File: config.mk
export PLATFORM = asap7
export DESIGN_NAME = clk_switch_sequencer
export DESIGN_NICKNAME = d
export VERILOG_FILES = /design/src/rtl/clk_switch_sequencer.sv
export SDC_FILE = /design/constraint.sdc
export NUM_CORES = 1
export LEC_CHECK = 0
export ABC_AREA = 1
export BUFFER_PORTS_ARGS = -buffer_cell BUFx4_ASAP7_75t_R
export CORE_MARGIN = 1.5
export CORE_UTILIZATION = 60
export CORNER = BC
export CTS_CLUSTER_DIAMETER = 20
export CTS_CLUSTER_SIZE = 8
export DETAILED_ROUTE_END_ITERATION = 7
export PLACE_DENSITY_LB_ADDON = 0.2
export RECOVER_POWER = 25
export SYNTH_ARGS = -nofsm -noshare
export SYNTH_HDL_FRONTEND = slang
export SYNTH_SLANG_ARGS = --single-unit
File: constraint.sdc
# times in ps, capacitances in fF
create_clock -name sys_clock -period 540 [get_ports sys_clock]
set_input_delay 27 -clock sys_clock [delete_from_list [all_inputs] [get_ports sys_clock]]
set_output_delay 27 -clock sys_clock [all_outputs]
set_load 3 [all_outputs]
File: src/rtl/clk_switch_sequencer.sv
// Sequences clock-mux select, clock wizard enable and core reset around select changes and lock loss.
// Optional: define CLKSEQ_LOCK_RETRY_EN to retry SETTLE twice on lock timeout before entering FAULT.
module clk_switch_sequencer #(
  parameter int unsigned DEBOUNCE_CYCLES = 1024,
  parameter int unsigned DRAIN_CYCLES    = 64,
  parameter int unsigned SETTLE_CYCLES   = 16,
  parameter int unsigned LOCK_TIMEOUT    = 65535,
  parameter int unsigned RELEASE_CYCLES  = 32,
  parameter int unsigned CNT_W           = 16
) (
  input  logic       sys_clock,
  input  logic       reset,
  input  logic       sel_req,
  input  logic       locked,
  input  logic       fault_clear,
  output logic       clk_sel,
  output logic       clk_wiz_enable,
  output logic       core_reset_n,
  output logic       busy,
  output logic       fault,
  output logic [2:0] state
);

  localparam logic [2:0] SETTLE   = 3'd0;
  localparam logic [2:0] LOCKWAIT = 3'd1;
  localparam logic [2:0] RELEASE  = 3'd2;
  localparam logic [2:0] RUN      = 3'd3;
  localparam logic [2:0] DRAIN    = 3'd4;
  localparam logic [2:0] SWITCH   = 3'd5;
  localparam logic [2:0] FAULT    = 3'd6;

  localparam logic [CNT_W-1:0] DEB_LAST    = CNT_W'(DEBOUNCE_CYCLES - 1);
  localparam logic [CNT_W-1:0] DRAIN_LAST  = CNT_W'(DRAIN_CYCLES - 1);
  localparam logic [CNT_W-1:0] SETTLE_LAST = CNT_W'(SETTLE_CYCLES - 1);
  localparam logic [CNT_W-1:0] LOCK_LAST   = CNT_W'(LOCK_TIMEOUT - 1);
  localparam logic [CNT_W-1:0] REL_LAST    = CNT_W'(RELEASE_CYCLES - 1);

  logic             sel_meta, sel_s, lock_meta, locked_s;
  logic             sel_stable;
  logic [CNT_W-1:0] deb_cnt, cnt;
  logic [2:0]       state_n;
  logic             wiz_n, crn_n, csel_n;
`ifdef CLKSEQ_LOCK_RETRY_EN
  logic [1:0]       retry_cnt, retry_n;
`endif

  always_ff @(posedge sys_clock) begin
    if (reset) begin
      sel_meta   <= 1'b0;
      sel_s      <= 1'b0;
      lock_meta  <= 1'b0;
      locked_s   <= 1'b0;
      sel_stable <= 1'b0;
      deb_cnt    <= '0;
    end else begin
      sel_meta  <= sel_req;
      sel_s     <= sel_meta;
      lock_meta <= locked;
      locked_s  <= lock_meta;
      if (sel_s == sel_stable) begin
        deb_cnt <= '0;
      end else if (deb_cnt == DEB_LAST) begin
        sel_stable <= sel_s;
        deb_cnt    <= '0;
      end else if (deb_cnt != '1) begin
        deb_cnt <= deb_cnt + 1'b1;
      end
    end
  end

  always_comb begin
    state_n = state;
    wiz_n   = clk_wiz_enable;
    crn_n   = core_reset_n;
    csel_n  = clk_sel;
`ifdef CLKSEQ_LOCK_RETRY_EN
    retry_n = retry_cnt;
`endif
    case (state)
      SETTLE: begin
        wiz_n = 1'b0;
        crn_n = 1'b0;
        if (cnt == SETTLE_LAST) begin
          state_n = LOCKWAIT;
          wiz_n   = 1'b1;
        end
      end
      LOCKWAIT: begin
        crn_n = 1'b0;
        if (locked_s) begin
          state_n = RELEASE;
        end else if (cnt == LOCK_LAST) begin
          wiz_n = 1'b0;
`ifdef CLKSEQ_LOCK_RETRY_EN
          if (retry_cnt != 2'd2) begin
            retry_n = retry_cnt + 2'd1;
            state_n = SETTLE;
          end else begin
            state_n = FAULT;
          end
`else
          state_n = FAULT;
`endif
        end
      end
      RELEASE: begin
        crn_n = 1'b0;
        if (!locked_s) begin
          state_n = LOCKWAIT;
        end else if (cnt == REL_LAST) begin
          state_n = RUN;
          crn_n   = 1'b1;
        end
      end
      RUN: begin
        // Lock loss outranks a pending select change.
        if (!locked_s) begin
          state_n = LOCKWAIT;
          crn_n   = 1'b0;
        end else if (sel_stable != clk_sel) begin
          state_n = DRAIN;
          crn_n   = 1'b0;
        end
      end
      DRAIN: begin
        crn_n = 1'b0;
        if (cnt == DRAIN_LAST) begin
          state_n = SWITCH;
          wiz_n   = 1'b0;
        end
      end
      SWITCH: begin
        wiz_n   = 1'b0;
        crn_n   = 1'b0;
        csel_n  = sel_stable;
        state_n = SETTLE;
      end
      FAULT: begin
        wiz_n = 1'b0;
        crn_n = 1'b0;
        if (fault_clear) begin
          state_n = SWITCH;
`ifdef CLKSEQ_LOCK_RETRY_EN
          retry_n = '0;
`endif
        end
      end
      default: begin
        state_n = SETTLE;
        wiz_n   = 1'b0;
        crn_n   = 1'b0;
      end
    endcase
`ifdef CLKSEQ_LOCK_RETRY_EN
    if (state_n == RUN && state != RUN) retry_n = '0;
`endif
  end

  always_ff @(posedge sys_clock) begin
    if (reset) begin
      state          <= SETTLE;
      cnt            <= '0;
      clk_sel        <= 1'b0;
      clk_wiz_enable <= 1'b0;
      core_reset_n   <= 1'b0;
      busy           <= 1'b1;
      fault          <= 1'b0;
`ifdef CLKSEQ_LOCK_RETRY_EN
      retry_cnt      <= '0;
`endif
    end else begin
      state          <= state_n;
      clk_sel        <= csel_n;
      clk_wiz_enable <= wiz_n;
      core_reset_n   <= crn_n;
      busy           <= (state_n != RUN);
      fault          <= (state_n == FAULT);
`ifdef CLKSEQ_LOCK_RETRY_EN
      retry_cnt      <= retry_n;
`endif
      if (state_n != state) cnt <= '0;
      else if (cnt != '1)   cnt <= cnt + 1'b1;
    end
  end

endmodule

File: asap7_excerpts/config.mk
# From asap7/config.mk (excerpt)
# The design's config.mk overrides what is set with ?=.
export DONT_USE_CELLS          = *x1p*_ASAP7* *xp*_ASAP7*
export DONT_USE_CELLS          += SDF* ICG*
export IO_PLACER_H             ?= M4
export IO_PLACER_V             ?= M5
export MIN_ROUTING_LAYER       ?= M2
export MIN_CLK_ROUTING_LAYER   ?= M4
export MAX_ROUTING_LAYER       ?= M7
File: asap7_excerpts/tech.lef
# From asap7/lef/asap7_tech_1x_201209.lef (excerpt)
LAYER M2
  TYPE ROUTING ;
  DIRECTION HORIZONTAL ;
  WIDTH 0.018 ;
  PITCH 0.045 0.036 ;
END M2
LAYER M3
  TYPE ROUTING ;
  DIRECTION VERTICAL ;
  PITCH 0.036 ;
  WIDTH 0.018 ;
END M3
LAYER M4
  TYPE ROUTING ;
  DIRECTION HORIZONTAL ;
  PITCH 0.048 ;
  WIDTH 0.024 ;
END M4
LAYER M5
  TYPE ROUTING ;
  DIRECTION VERTICAL ;
  PITCH 0.048 ;
  WIDTH 0.024 ;
END M5
LAYER M6
  TYPE ROUTING ;
  DIRECTION HORIZONTAL ;
  PITCH 0.064 ;
  WIDTH 0.032 ;
END M6
LAYER M7
  TYPE ROUTING ;
  DIRECTION VERTICAL ;
  PITCH 0.064 ;
  WIDTH 0.032 ;
  TYPE ROUTING ;
  DIRECTION VERTICAL ;
END M7
# From asap7/lef/asap7sc7p5t_28_R_1x_220121a.lef (excerpt)
SITE asap7sc7p5t
  CLASS CORE ;
  SIZE 0.054 BY 0.270 ;
END asap7sc7p5t
File: asap7_excerpts/setRC.tcl
# From asap7/setRC.tcl (excerpt)
# kohm/um and fF/um, for estimates until the routed wires are extracted.
set_layer_rc -layer M2 -resistance 4.62311E-02 -capacitance 1.84542E-01
set_layer_rc -layer M3 -resistance 3.63251E-02 -capacitance 1.53955E-01
set_layer_rc -layer M4 -resistance 2.03083E-02 -capacitance 1.89434E-01
set_layer_rc -layer M5 -resistance 1.93005E-02 -capacitance 1.71593E-01
set_layer_rc -layer M6 -resistance 1.18619E-02 -capacitance 1.76146E-01
set_layer_rc -layer M7 -resistance 1.25311E-02 -capacitance 1.47030E-01
set_wire_rc -signal -resistance 3.23151E-02 -capacitance 1.73323E-01
set_wire_rc -clock -resistance 5.13971E-02 -capacitance 1.44549E-01
File: asap7_excerpts/cells.lib
/* An excerpt, not the whole library; the values are those that the flow read. It holds, for a
   selection of cell families, the type with the most total area after synthesis of run 1. Some
   cells of the worst setup path after layout of run 1 are included. Some of that path's arcs have
   their delay table, with only the index points near the path's slews and loads. Of an arc's
   conditions, only those that set its delay on the path are kept. The other tables are samples, cut
   to their first index points. Units and nominal conditions, the same in each file, are given once.
   Other cells, attributes and tables are omitted. */
/* asap7/lib/NLDM/asap7sc7p5t_AO_RVT_FF_nldm_211120.lib.gz */
library (asap7sc7p5t_AO_RVT_FF_nldm_211120) {
  delay_model : table_lookup;
  capacitive_load_unit (1,ff);
  leakage_power_unit : "1pW";
  time_unit : "1ps";
  voltage_unit : "1V";
  nom_temperature : 0;
  nom_voltage : 0.77;
  operating_conditions (PVT_0P77V_0C) {
    process : 1;
    temperature : 0;
    voltage : 0.77;
  }
  lu_table_template (delay_template_7x7_x1) {
    variable_1 : input_net_transition;
    variable_2 : total_output_net_capacitance;
  }
  cell (AO21x2_ASAP7_75t_R) {
    area : 0.10206;
    pin (Y) {
      direction : output;
      function : "(A1 * A2) + (B)";
      timing () {
        related_pin : "B";
        timing_sense : positive_unate;
        timing_type : combinational;
        when : "(!A1 * A2)";
        cell_fall (delay_template_7x7_x1) {
          index_1 ("10, 20, 40");
          index_2 ("1.44, 2.88, 5.76");
          values ( \
            "19.3055, 21.7976, 25.9234", \
            "21.5549, 24.0298, 28.1465", \
            "25.3365, 27.9075, 32.0717" \
          );
        }
      }
    }
    pin (A1) {
      direction : input;
      capacitance : 0.619635;
    }
    pin (A2) {
      direction : input;
      capacitance : 0.635558;
    }
    pin (B) {
      direction : input;
      capacitance : 0.635811;
    }
  }
}
/* asap7/lib/NLDM/asap7sc7p5t_INVBUF_RVT_FF_nldm_220122.lib.gz */
library (asap7sc7p5t_INVBUF_RVT_FF_nldm_211120) {
  lu_table_template (delay_template_7x7_x1) {
    variable_1 : input_net_transition;
    variable_2 : total_output_net_capacitance;
  }
  cell (INVx1_ASAP7_75t_R) {
    area : 0.04374;
    pin (Y) {
      direction : output;
      function : "!A";
      timing () {
        related_pin : "A";
        timing_sense : negative_unate;
        timing_type : combinational;
        cell_rise (delay_template_7x7_x1) {
          index_1 ("40, 80, 160");
          index_2 ("5.76, 11.52, 23.04");
          values ( \
            "30.6086, 45.8807, 76.0423", \
            "41.2033, 59.6935, 89.9615", \
            "55.8996, 80.5968, 117.616" \
          );
        }
      }
    }
    pin (A) {
      direction : input;
      capacitance : 0.683716;
    }
  }
}
/* asap7/lib/NLDM/asap7sc7p5t_SIMPLE_RVT_FF_nldm_211120.lib.gz */
library (asap7sc7p5t_SIMPLE_RVT_FF_nldm_250407) {
  lu_table_template (delay_template_7x7) {
    variable_1 : input_net_transition;
    variable_2 : total_output_net_capacitance;
  }
  power_lut_template (power_template_7x7) {
    variable_1 : input_transition_time;
    variable_2 : total_output_net_capacitance;
  }
  cell (AND3x1_ASAP7_75t_R) {
    area : 0.08748;
    pin (Y) {
      direction : output;
      function : "(A * B * C)";
      timing () {
        related_pin : "A";
        timing_sense : positive_unate;
        timing_type : combinational;
        cell_fall (delay_template_7x7) {
          index_1 ("20, 40, 80");
          index_2 ("1.44, 2.88");
          values ( \
            "16.2625, 19.8274", \
            "19.602, 23.245", \
            "24.0818, 27.8221" \
          );
        }
      }
    }
    pin (A) {
      direction : input;
      capacitance : 0.653322;
    }
    pin (B) {
      direction : input;
      capacitance : 0.612447;
    }
    pin (C) {
      direction : input;
      capacitance : 0.645417;
    }
  }
  cell (NAND2x1_ASAP7_75t_R) {
    area : 0.08748;
    cell_leakage_power : 73.0228;
    leakage_power () {
      value : 73.0228;
    }
    pin (Y) {
      direction : output;
      function : "(!A) + (!B)";
    }
    pin (A) {
      direction : input;
      capacitance : 1.07898;
    }
    pin (B) {
      direction : input;
      capacitance : 1.08055;
    }
  }
  cell (NAND2x2_ASAP7_75t_R) {
    area : 0.1458;
    pin (Y) {
      direction : output;
      function : "(!A) + (!B)";
      timing () {
        related_pin : "A";
        timing_sense : negative_unate;
        timing_type : combinational;
        cell_rise (delay_template_7x7) {
          index_1 ("5, 10, 20");
          index_2 ("23.04, 46.08");
          values ( \
            "36.6264, 67.135", \
            "38.3531, 68.8662", \
            "41.8539, 72.3806" \
          );
        }
      }
    }
    pin (A) {
      direction : input;
      capacitance : 2.09909;
    }
    pin (B) {
      direction : input;
      capacitance : 2.22176;
    }
  }
  cell (NOR2x1_ASAP7_75t_R) {
    area : 0.08748;
    cell_leakage_power : 45.8729;
    leakage_power () {
      value : 45.8729;
    }
    pin (Y) {
      direction : output;
      function : "(!A * !B)";
      timing () {
        related_pin : "B";
        timing_sense : negative_unate;
        timing_type : combinational;
        cell_fall (delay_template_7x7) {
          index_1 ("10, 20, 40");
          index_2 ("1.44, 2.88");
          values ( \
            "9.07232, 12.5792", \
            "11.4265, 15.6103", \
            "14.5169, 20.0074" \
          );
        }
      }
      internal_power () {
        related_pin : "B";
        rise_power (power_template_7x7) {
          index_1 ("5, 10, 20");
          index_2 ("0.72, 1.44, 2.88");
          values ( \
            "0.582777, 0.596245, 0.607077", \
            "0.567803, 0.578972, 0.593691", \
            "0.565157, 0.570824, 0.580211" \
          );
        }
      }
    }
    pin (A) {
      direction : input;
      capacitance : 1.08944;
    }
    pin (B) {
      direction : input;
      capacitance : 1.10419;
    }
  }
  cell (XOR2x2_ASAP7_75t_R) {
    area : 0.16038;
    cell_leakage_power : 157.72;
    leakage_power () {
      value : 157.72;
    }
    pin (Y) {
      direction : output;
      function : "(A * !B) + (!A * B)";
    }
    pin (A) {
      direction : input;
      capacitance : 0.995826;
    }
    pin (B) {
      direction : input;
      capacitance : 1.08174;
    }
  }
}
/* asap7/lib/NLDM/asap7sc7p5t_SEQ_RVT_FF_nldm_220123.lib */
library (asap7sc7p5t_SEQ_RVT_FF_nldm_220123) {
  lu_table_template (delay_template_7x7) {
    variable_1 : input_net_transition;
    variable_2 : total_output_net_capacitance;
  }
  power_lut_template (passive_power_template_7x1) {
    variable_1 : input_transition_time;
  }
  cell (DFFHQNx1_ASAP7_75t_R) {
    area : 0.2916;
    leakage_power () {
      value : 150.698;
    }
    pin (QN) {
      direction : output;
      function : "IQN";
      timing () {
        related_pin : "CLK";
        timing_sense : non_unate;
        timing_type : rising_edge;
        cell_fall (delay_template_7x7) {
          index_1 ("20, 40, 80");
          index_2 ("5.76, 11.52, 23.04");
          values ( \
            "54.6668, 69.46, 96.7046", \
            "58.5865, 73.3693, 100.627", \
            "63.7651, 78.5317, 105.809" \
          );
        }
      }
    }
    pin (CLK) {
      direction : input;
      capacitance : 0.52201;
      internal_power () {
        when : "(!D * !QN)";
        fall_power (passive_power_template_7x1) {
          index_1 ("5, 10, 20");
          values ( \
            "0.729938, 0.724046, 0.718802" \
          );
        }
      }
    }
    pin (D) {
      direction : input;
      capacitance : 0.62135;
    }
    ff (IQN,IQNN) {
      clocked_on : "CLK";
      next_state : "!D";
    }
  }
}
# Word level (Yosys, flattened, before mapping)
# Cells that the tools add are included.
[word_totals] regBits=45 out_inout_bits=8 in_bits=5 wordCells=65
[classes] bitwise=2 n_reduce_logical=6 eq_ne=22 n_addsub=2 n_mux=20
[ops] cell="$add 16x1->16 const B" n=2
[ops] cell="$ne 16x16->1 const B" n=2
[ops] cell="$mux 3" n=9
[ops] cell="$pmux 3 s6" n=1
[ops] cell="$eq 16x10->1 const B" n=1
[ops] cell="$eq 16x16->1 const B" n=1
[ops] cell="$eq 16x4->1 const B" n=1
[ops] cell="$eq 16x5->1 const B" n=1
[ops] cell="$eq 16x6->1 const B" n=1
[ops] cell="$eq 3x3->1 const B" n=4
[ops] cell="$mux 1" n=8
[ops] cell="$eq 3x2->1 const B" n=2
[ops] cell="$ne 2x2->1 const B" n=3
[ops] cell="$pmux 1 s4" n=1
[ops] cell="$reduce_and 4->1" n=1
[ops] cell="$reduce_or 2->1" n=2
[ops] cell="$eq 3x1->1 const B" n=1
[ops] cell="$logic_not 3->1" n=1
[ops] cell="$ne 3x2->1 const B" n=1
[ops] cell="$ne 3x3->1" n=1
[ops] cell="$ne 3x3->1 const B" n=1
[ops] cell="$reduce_or 3->1" n=1
[ops] cell="$not 1->1" n=2
[ops] cell="$pmux 1 s2" n=1
[ops] cell="3 further kinds" n=3

# Depth between registers and ports, before layout
# Gate-level depths: netlist of run 1.
[depth] depth_word=6 depth_mapped=11 ltp_nobuf=11

# Least setup slack after synthesis of run 1
# No wires, ideal clock.
[synth_path] kind="register to register" from="reg cnt[13]" to="reg cnt[10]" n_path_buf=1 arrival_ps=202.8 period_less_slack_ps=217.7 path_slack_ps=322.3 path_stages_with_launch=11 setup_ps=14.9 required_time_ps=525.1 path_cell_list="DFFHQNx1 NOR2x2 NAND2x1 NOR2x1 NAND2x1 AND2x2 OAI21x1 NOR2x1 NAND2x2 BUFx12f NOR3x2"
[synth_between] elab_chain_len=6 word_cells_on_any_way=14 cone_classes="eq/ne: 6; mux: 7; reduce/logical: 1"
[synth_rtl] element="from (decl)" line="40" text="logic [CNT_W-1:0] deb_cnt, cnt;"
[synth_rtl] element="from (signal assigned)" line="182" text="else if (cnt != '1) cnt <= cnt + 1'b1;"
[synth_rtl] element="$eq 16x5->1 / $eq 16x16->1 (equally long branches)" line="110, 92"
[synth_rtl] element="$mux 3, on equally long branches" line="110, 92"
[synth_rtl] element="$mux 3, on equally long branches" line="108, 90"
[synth_rtl] element="$pmux 3 s6" line="79" text="case (state)"
[synth_rtl] element="$ne 3x3->1" line="181" text="if (state_n != state) cnt <= '0;"
[synth_rtl] element="$reduce_or 2->1 (no source line)"
# Parallel ways exist; a longest one is shown, timed or not.
# A chain may end at the register's enable or synchronous reset.

# Worst setup path in the final report of run 1
[layout_path] from="reg state[0]" to="reg cnt[1]"
[layout_between] elab_chain_len=5 word_cells_on_any_way=18 cone_classes="eq/ne: 6; mux: 10; reduce/logical: 2"
[layout_rtl] element="from (decl)" line="21" text="output logic [2:0] state"
[layout_rtl] element="from (signal assigned)" line="172" text="state <= state_n;"
[layout_rtl] element="$mux 3, on equally long branches" line="120, 110, 92"
[layout_rtl] element="$mux 3, on equally long branches" line="117, 108, 90"
[layout_rtl] element="$pmux 3 s6" line="79"
[layout_rtl] element="$ne 3x3->1 *" line="181"
[layout_rtl] element="$reduce_or 2->1 (no source line) *"
# Mark *: on every way between the ends. The rest lies on a longest branch, timed or not.

# Cells and area after synthesis of run 1, for the excerpt's cell types
[synth_cell_usage] cell="DFFHQNx1" n=45 area_um2=13.122
[synth_cell_usage] cell="NOR2x1" n=46 area_um2=4.024
[synth_cell_usage] cell="NAND2x1" n=27 area_um2=2.362
[synth_cell_usage] cell="XOR2x2" n=14 area_um2=2.245
[synth_cell_usage] cell="NAND2x2" n=10 area_um2=1.458
[synth_cell_usage] cell="INVx1" n=33 area_um2=1.443
[synth_cell_usage] cell="AND3x1" n=14 area_um2=1.225
[synth_cell_usage] cell="AO21x2" n=1 area_um2=0.102
[synth_cell_usage] cell="other types (25)" n=116 area_um2=16.315
[synth_cell_usage] cell="total" n=306 area_um2=42.297

# Cell delays on the worst setup path of the routed design of run 1
# Extracted parasitics: loads include the wires, and delays are computed at the effective capacitance, not at the whole load.
[layout_launch] kind="register to register" launch_clk_at_ps=40.1
[layout_path_arcs] cell="DFFHQNx1" arc="CLK to QN" edges="rise to fall" input_wire_delay_ps=0.0 in_slew_ps=29.8 load_fF=10.17 arc_delay_ps=67.5
[layout_path_arcs] cell="INVx1" arc="A to Y" edges="fall to rise" input_wire_delay_ps=0.5 in_slew_ps=62.4 load_fF=6.77 arc_delay_ps=39.2
[layout_path_arcs] cell="NOR2x2" arc="B to Y" edges="rise to fall" input_wire_delay_ps=0.8 in_slew_ps=53.8 load_fF=3.16 arc_delay_ps=16.6
[layout_path_arcs] cell="AND3x1" arc="A to Y" edges="fall to fall" input_wire_delay_ps=0.1 in_slew_ps=23.2 load_fF=1.94 arc_delay_ps=18.0
[layout_path_arcs] cell="AO21x2" arc="B to Y" edges="fall to fall" input_wire_delay_ps=0.2 in_slew_ps=13.6 load_fF=2.72 arc_delay_ps=22.2
[layout_path_arcs] cell="NOR3x1" arc="A to Y" edges="fall to rise" input_wire_delay_ps=0.3 in_slew_ps=11.5 load_fF=1.28 arc_delay_ps=9.8
[layout_path_arcs] cell="NOR2x1" arc="B to Y" edges="rise to fall" input_wire_delay_ps=0.1 in_slew_ps=20.8 load_fF=2.15 arc_delay_ps=13.6
[layout_path_arcs] cell="NAND2x2" arc="A to Y" edges="fall to rise" input_wire_delay_ps=0.2 in_slew_ps=16.5 load_fF=40.16 arc_delay_ps=58.4
[layout_path_arcs] cell="NOR3x1" arc="A to Y" edges="rise to fall" input_wire_delay_ps=10.5 in_slew_ps=139.3 load_fF=0.74 arc_delay_ps=20.1
[layout_path_end] arrival_ps=318.1 required_time_ps=577.4 path_slack_ps=259.3

==> impl_results.md, run 1 <==
* Critical Path RT at 577 ps
* Slowest library cell on the worst path: DFFHQNx1
* GPL Wtd Cong at 0.556
* Crit path top cell by count: NOR3x1
* Tot GR Track Use at 5.79%
* Top Ports at 13
* CTS tree: done
* DRT iter0 DRCs at 44
* Fin. Hold Viols at 0
* Global-route wire length before repair at 970 um
* Residual DRC count at 0
* Proportion of layout cells with a drive suffix above 1 at 30.5%
* Aggregate routed wire length at 563 um
* PwrDens at 5520 nW/um2
* MaxCap Viol Count at 0
* Total die area at 130 um2
* Top cell type's share of synthesized area at 31.0%
* Final Instance Count excl. Fillers at 378
* Top flop regs: cnt: 16 flops, deb_cnt: 16 flops, state: 3 flops
* TNS Setup at 0 ps
* Post-CTS Setup Inserts at 0
* Yosys cell types at 33
* Worst-Skew Late Latency at 42 ps
* DP Area at 43.4 um2
* Tmin final at 281 ps
* Yosys reg bits at 45
* VDD IR-drop max at 1.77 mV
* Yosys Warn Count at 1
* Slew Limit Fails at 0
* Max Clock Skew at 4.13 ps
* Die X at 11.4 um
* WL M4 at 21 um
* Status: completed
* Vias in the first global route at 2,224
* Cts hold-fix bufs at 3
* Final net count at 322
* CTS resizes at 0
* Synth Instances at 306
* Final setup vio count at 0
* CP max stage delay at 67 ps
* Grt peak-use layer: M2
* Starting density of the core at 62.4%
* M3 wire len at 284 um
* WP data arrival at 318 ps
* Largest net degree at the start of global routing at 17
* IO buf count at 12
* LEAKAGE at 0.0274 uW
* Biggest area consumer among synthesized cells: DFFHQNx1
* Total power at 247 uW
* Startpoint type of the worst setup path: flip-flop
* Most common cell after layout, fill and taps aside: NOR2x1
* Num CTS Buffers at 5
* Fin crit share at 52.0%
* Post-Syn Area at 42.3 um2
* Diodes inserted at 0
* Sequential share of the synthesized area at 31.0%
* Transition time of the tightest slew-check pin at 139 ps
* Core area at 67.8 um2
* Number of routed nets with antenna violations at 0
* Finished Cell Area at 44.8 um2
* Final hold slack at 11.5 ps
* Post-DR vias/cell at 6.04
* Fmax at 3560 MHz
* Placed Instances at 367
* Clock-pin slew on the worst setup and hold paths at 31 ps
* Row cnt at 30
* Max Fanout on Critical Path at 16
* M2 WL at 250 um
* RSZ-0062 raised after global routing: no
* CTS max path bufs at 2
* HP Class: input pin to flip-flop
* Die height at 11.4 um
* Vias at 2,282
* CTS Sinks at 45
* Rel. slew slack at 56.4%
* Root Buffer: BUFx2
* Critical path capture point type: flip-flop
* Gr ovfl total at 0
* CP cell instances: INVx1 > NOR2x2 > AND3x1 > AO21x2 > NOR3x1 > NOR2x1 > NAND2x2 > NOR3x1
* First-pass detailed-route iteration total at 3
* Crit Path Class: flip-flop to flip-flop
* Synthesized area per cell at 0.138 um2
* Synth top area cells: DFFHQNx1 (31%), NOR2x1 (9.5%), NOR3x2 (7.6%), NAND2x1 (5.6%), XOR2x2 (5.3%)
* Routed len/inst at 1.49 um
* M2 Use GR at 13.0%
* Most frequent cells in the layout: NOR2x1 (47), DFFHQNx1 (45), INVx1 (34), NAND2x1 (27), AOI21x1 (19)
* GR Layer Usage M3 at 12.0%
* Mapped Nets at 311
* Area grow syn2layout at 6.03%
* Dpl hpwl at 422 um
* M4 Use GR at 1.62%
* H-tree Lvls at 2
[synth_stat cells]
cell type	count
NAND2x1	27
BUFx2	1
AND4x1	2
AO21x2	1
BUFx12f	4
OA211x2	1
INVx1	33
AO21x1	8
OA22x2	1
XNOR2x2	8
AND2x4	1
XOR2x2	14
AOI22x1	1
DFFHQNx1	45
AND2x2	7
INVx4	1
AOI21x1	19
AND5x1	1
BUFx6f	3
NAND2x2	10
OR3x1	3
OAI21x1	9
BUFx3	3
NOR3x1	8
OR2x2	1
INVx2	4
OA21x2	6
NOR2x1	46
NOR3x2	11
INVx11	1
NAND3x1	3
AND3x1	14
NOR2x2	9
[stage by stage]
stage                     setup WS (ps)  util, %
after floorplan                     322        -
after global placement              275     64.1
after detailed placement            272     64.1
after CTS                           273     66.3
after global routing                252     66.2
final                               259     66.2
[cell families (layout without fill, tap and decap cells)]
kind of cell              count (synthesis)  count (layout)  synth area share [%]
DFF                                      45              45                  31.0
and+or+nand+nor                         143             143                  39.7
AOI/OAI and AO/OA                        46              46                  12.0
buffers and inverters                    50              62                  8.93
xor gates and xnor gates                 22              22                  8.34
[final timing paths]
path,from,endpoint,slack (ps),depth (start not counted)
max reg2reg,state[0],cnt[1],259,8
min reg2reg,lock_meta,locked_s,34,1
max,state[0],cnt[1],259,8
min,sel_req,sel_meta,12,3
[layer usage]
metal	share of wire (%)	up-vias
M7	0	-
M2	44	1255
M1	-	975
M3	50	47
M6	0	0
M5	1.2	0
M4	3.7	5
[critical path: cells and delay by family (launching register included)]
kind	cells	cell delay, ps
and+or+nand+nor	6	136
DFF	1	67
buffers and inverters	1	39
AOI/OAI and AO/OA	1	22
[cell type report]
type | count | area (um2)
clock buffers | 8 | 1.31
fillers | 374 | 22.9
inverters | 39 | 1.91
multi-input cells | 211 | 25.3
flip-flops and latches | 45 | 13.1
well taps | 60 | 1.75
repair buffers | 15 | 1.41
[power by group]
part | internal [uW] | total [uW] | switching (uW)
logic | 5.09 | 12.1 | 7.03
clock network | 64.3 | 107 | 42.7
registers | 126 | 128 | 1.86
(Power assumes the default switching activity.)
==> inputs of run 2 (changes only) <==
==> constraint.sdc (replaced) <==
# times in ps, capacitances in fF
create_clock -name sys_clock -period 285 [get_ports sys_clock]
set_input_delay 14.25 -clock sys_clock [delete_from_list [all_inputs] [get_ports sys_clock]]
set_output_delay 14.25 -clock sys_clock [all_outputs]
set_load 3 [all_outputs]
==> impl_results.md, run 2 (synthesis gave the netlist of run 1 again) <==
* Status: completed
* CP max stage delay at 57 ps
* Proportion of layout cells with a drive suffix above 1 at 32.9%
* DRT iter0 DRCs at 60
* Most frequent cells in the layout: NOR2x1 (46), DFFHQNx1 (45), INVx1 (34), NAND2x1 (27), AOI21x1 (19)
* Die X at 11.4 um
* Root Buffer: BUFx2
* Largest net degree at the start of global routing at 17
* Clock-pin slew on the worst setup and hold paths at 35 ps
* Rel. slew slack at 68.6%
* Area grow syn2layout at 7.44%
* Area of the multi-input gates at 25.4 um2
* Fin. Hold Viols at 0
* Final hold slack at 9.38 ps
* Post-CTS Setup Inserts at 0
* Row cnt at 30
* Number of routed nets with antenna violations at 0
* Core area at 67.8 um2
* Transition time of the tightest slew-check pin at 101 ps
* LEAKAGE at 0.0278 uW
* VDD IR-drop max at 2.47 mV
* IO buf count at 12
* Max Clock Skew at 4.06 ps
* CTS max path bufs at 2
* Top Ports at 13
* Post-DR vias/cell at 5.93
* Num CTS Buffers at 5
* HP Class: input pin to flip-flop
* Fin crit share at 88.0%
* Final net count at 332
* Slew Limit Fails at 0
* CTS Sinks at 45
* TNS Setup at 0 ps
* Final setup vio count at 0
* Crit Path Class: flip-flop to flip-flop
* First-pass detailed-route iteration total at 3
* Dpl hpwl at 442 um
* Tmin final at 251 ps
* Aggregate routed wire length at 572 um
* RSZ-0062 raised after global routing: no
* Total power at 395 uW
* Critical path capture point type: flip-flop
* Top flop regs: cnt: 16 flops, deb_cnt: 16 flops, state: 3 flops
* Residual DRC count at 0
* Most common cell after layout, fill and taps aside: NOR2x1
* Fmax at 3990 MHz
* CTS tree: done
* MaxCap Viol Count at 0
* WP data arrival at 282 ps
* GPL Wtd Cong at 0.556
* Global-route wire length before repair at 982 um
* Setup ws final at 34.2 ps
* Tot GR Track Use at 5.87%
* Fillcell total at 365
* Worst-Skew Late Latency at 43 ps
* Dpl ws at 38.7 ps
* Vias in the first global route at 2,236
* CP cell instances: INVx1 > NOR2x2 > NAND3x1 > OAI21x1 > NOR2x1 > NAND2x2 > OAI21x1 > NAND2x2 > BUFx3 > NOR3x1
* Gr ovfl total at 0
* H-tree Lvls at 2
* Starting density of the core at 62.4%
* Routed len/inst at 1.47 um
* Die height at 11.4 um
* Critical Path RT at 317 ps
* Vias at 2,301
* Slowest library cell on the worst path: DFFHQNx1
* Startpoint type of the worst setup path: flip-flop
* PwrDens at 8700 nW/um2
* Reg area at 13.1 um2
* Diodes inserted at 0
* Total die area at 130 um2
* Max Fanout on Critical Path at 6
[run 2: path summary, 6_finish.rpt]
path,startpoint,end,slack [ps],cells after the start
worst max-delay path,state[0],cnt[13],34,10
worst min-delay path,locked,lock_meta,9,4
worst max register to register,state[0],cnt[13],34,10
worst min register to register,lock_meta,locked_s,35,1
[run 2: routing by layer]
layer  vias to the layer above  GRT usage, %  routed length (um)
M3                          56          11.7                 281
M7                           -             0                   0
M6                           0             0                   0
M4                          12          1.59                  27
M1                         995             -                   -
M2                        1238          13.6                 254
M5                           0          1.51                   9
[run 2: cell type report]
cell class,instances,area share [%]
multi-input cells,211,55.9
flip-flops and latches,45,28.9
repair buffers,25,5.23
inverters,39,4.20
clock buffers,5,0.802
clock inverters,3,1.15
well taps,60,3.85
[run 2: stage by stage]
step / utilization, % / area, um2 / std cells
floorplan: - / 42.3 / 306
CTS: 67.0 / 45.4 / 387
detailed placement: 65.0 / 44.1 / 373
global placement: 65.0 / 44.1 / 373
finish: 67.0 / 45.4 / 388
global route: 67.0 / 45.4 / 388
[run 2: what timing repair did]
action / 4_1_cts / 5_1_grt
hold endpoints to repair: 9 / 1
hold buffers: 6 / 1
resized for setup: 0 / 0
[run 2: critical path: cells and delay by family (launching register included)]
kind | cells | cell delay, ps
buffers and inverters | 2 | 62
AO/OA/AOI/OAI | 2 | 28
flip-flops | 1 | 57
AND/OR/NAND/NOR | 6 | 88
[run 2: report_power, final]
group / internal, uW / total (uW) / switching [uW]
combinational: 11.9 / 26.0 / 14.1
clock: 34.4 / 126 / 91.7
sequential: 240 / 243 / 3.46
total: 286 / 395 / 109
==> inputs of run 3 (changes only) <==
--- a/config.mk
+++ b/config.mk
@@ -8,7 +8,7 @@
 export ABC_AREA = 1
 export BUFFER_PORTS_ARGS = -buffer_cell BUFx4_ASAP7_75t_R
 export CORE_MARGIN = 1.5
-export CORE_UTILIZATION = 60
+export CORE_UTILIZATION = 55
 export CORNER = BC
 export CTS_CLUSTER_DIAMETER = 20
 export CTS_CLUSTER_SIZE = 8
==> impl_results.md, run 3 (synthesis gave the netlist of run 1 again) <==
* Status: completed
* IO buf count at 12
* Residual DRC count at 0
* VDD IR-drop max at 2.12 mV
* Number of routed nets with antenna violations at 0
* Placed Instances at 377
* MaxCap Viol Count at 0
* Most frequent cells in the layout: NOR2x1 (46), DFFHQNx1 (45), INVx1 (34), NAND2x1 (27), AOI21x1 (19)
* Final Core Density at 60.1%
* Critical Path RT at 325 ps
* CTS Sinks at 45
* Core area at 75.6 um2
* CTS resizes at 0
* H-tree Lvls at 2
* Row cnt at 32
* Die height at 11.8 um
* Slew Limit Fails at 0
* Routed len/inst at 1.43 um
* TNS Setup at 0 ps
* PwrDens at 8680 nW/um2
* Hold Path Depth at 4
* Global-route wire length before repair at 982 um
* Vias at 2,325
* Largest net degree at the start of global routing at 16
* Tot GR Track Use at 5.42%
* GPL Wtd Cong at 0.521
* Final setup vio count at 0
* Aggregate routed wire length at 562 um
* Max Fanout on Critical Path at 11
* CTS tree: done
* Diodes inserted at 0
* LEAKAGE at 0.0277 uW
* Fin. Hold Viols at 0
* Vias in the first global route at 2,227
* Fin crit share at 87.1%
* Tmin final at 248 ps
* HP Class: input pin to flip-flop
* Final net count at 332
* DRT iter0 DRCs at 30
* R2R depth at 10
* Post-CTS Setup Inserts at 0
* Area grow syn2layout at 7.34%
* Startpoint type of the worst setup path: flip-flop
* First-pass detailed-route iteration total at 4
* Starting density of the core at 56.0%
* Crit Path Class: flip-flop to flip-flop
* Min-Delay Startpoint: sel_req
* Proportion of layout cells with a drive suffix above 1 at 32.9%
* Fmax at 4030 MHz
* Top Ports at 13
* Top flop regs: cnt: 16 flops, deb_cnt: 16 flops, state: 3 flops
* RR Startpoint: cnt[0]
* CTS max path bufs at 2
* DP Area at 44.2 um2
* Dpl hpwl at 442 um
* Root Buffer: BUFx2
* Post-DR vias/cell at 5.93
* Transition time of the tightest slew-check pin at 97.8 ps
* CP Launch Point: cnt[0]
* Max Clock Skew at 5.04 ps
* Die X at 11.8 um
* WP data arrival at 288 ps
* Num CTS Buffers at 5
* Cts hold-fix bufs at 6
* Critical path capture point type: flip-flop
* Most common cell after layout, fill and taps aside: NOR2x1
* RSZ-0062 raised after global routing: no
* Worst-Skew Late Latency at 43 ps
* Finished Cell Area at 45.4 um2
* Rel. slew slack at 69.4%
* Total die area at 139 um2
* Final Instance Count excl. Fillers at 392
* Clock-pin slew on the worst setup and hold paths at 34 ps
* Gr ovfl total at 0
run 3: cell count changes in the layout (fill, tap and decap cells not counted), sizes merged:
cell     change
BUF          +1
CKINVDC      -1
run 3: worst paths after layout:
check | endpoint | slack [ps]
max | cnt[6] | 37
min | sel_meta | 9
max reg2reg | cnt[6] | 37
min reg2reg | locked_s | 35
run 3: where the power goes:
| group | switching, uW | internal, uW | total [uW] |
|---|---|---|---|
| Combinational | 14.0 | 12.1 | 26.1 |
| Clock | 85.9 | 39.3 | 125 |
| Sequential | 3.58 | 239 | 243 |
| Total | 103 | 291 | 394 |
run 3: final cells by class:
cell class,instances,area [um2]
clock inverter,2,0.219
multi-input combinational,211,25.4
inverter,39,1.94
timing repair buffer,25,2.38
sequential,45,13.1
tap,64,1.87
clock buffer,6,0.481
fill,415,30.2
run 3: worst max-delay path: stages, from the launching register on:
cell	delay, ps
DFFHQNx1	56
NOR2x2	21
AND2x4	21
INVx2	8
NOR2x2	11
NAND2x1	17
INVx2	11
NAND2x2	13
NOR2x1	39
NOR2x1	26
NOR3x2	16
run 3: routing by layer:
layer | global-route usage [%] | up-vias | wire (um)
M7 | 0 | - | 0
M6 | 0 | 0 | 0
M5 | 1.71 | 0 | 14
M4 | 1.54 | 13 | 28
M3 | 10.7 | 56 | 269
M2 | 12.4 | 1261 | 249
M1 | - | 995 | -
run 3: stage by stage:
step / power, uW / hold slack (ps) / setup slack (ps)
after floorplan: 273 / 16.4 / 67.3
after global placement: 276 / 32.9 / 36.4
after detailed placement: 276 / 33.3 / 34.7
after CTS: 398 / 1.05 / 39.2
after global routing: 408 / 5.53 / 26.1
final: 394 / 8.90 / 36.8
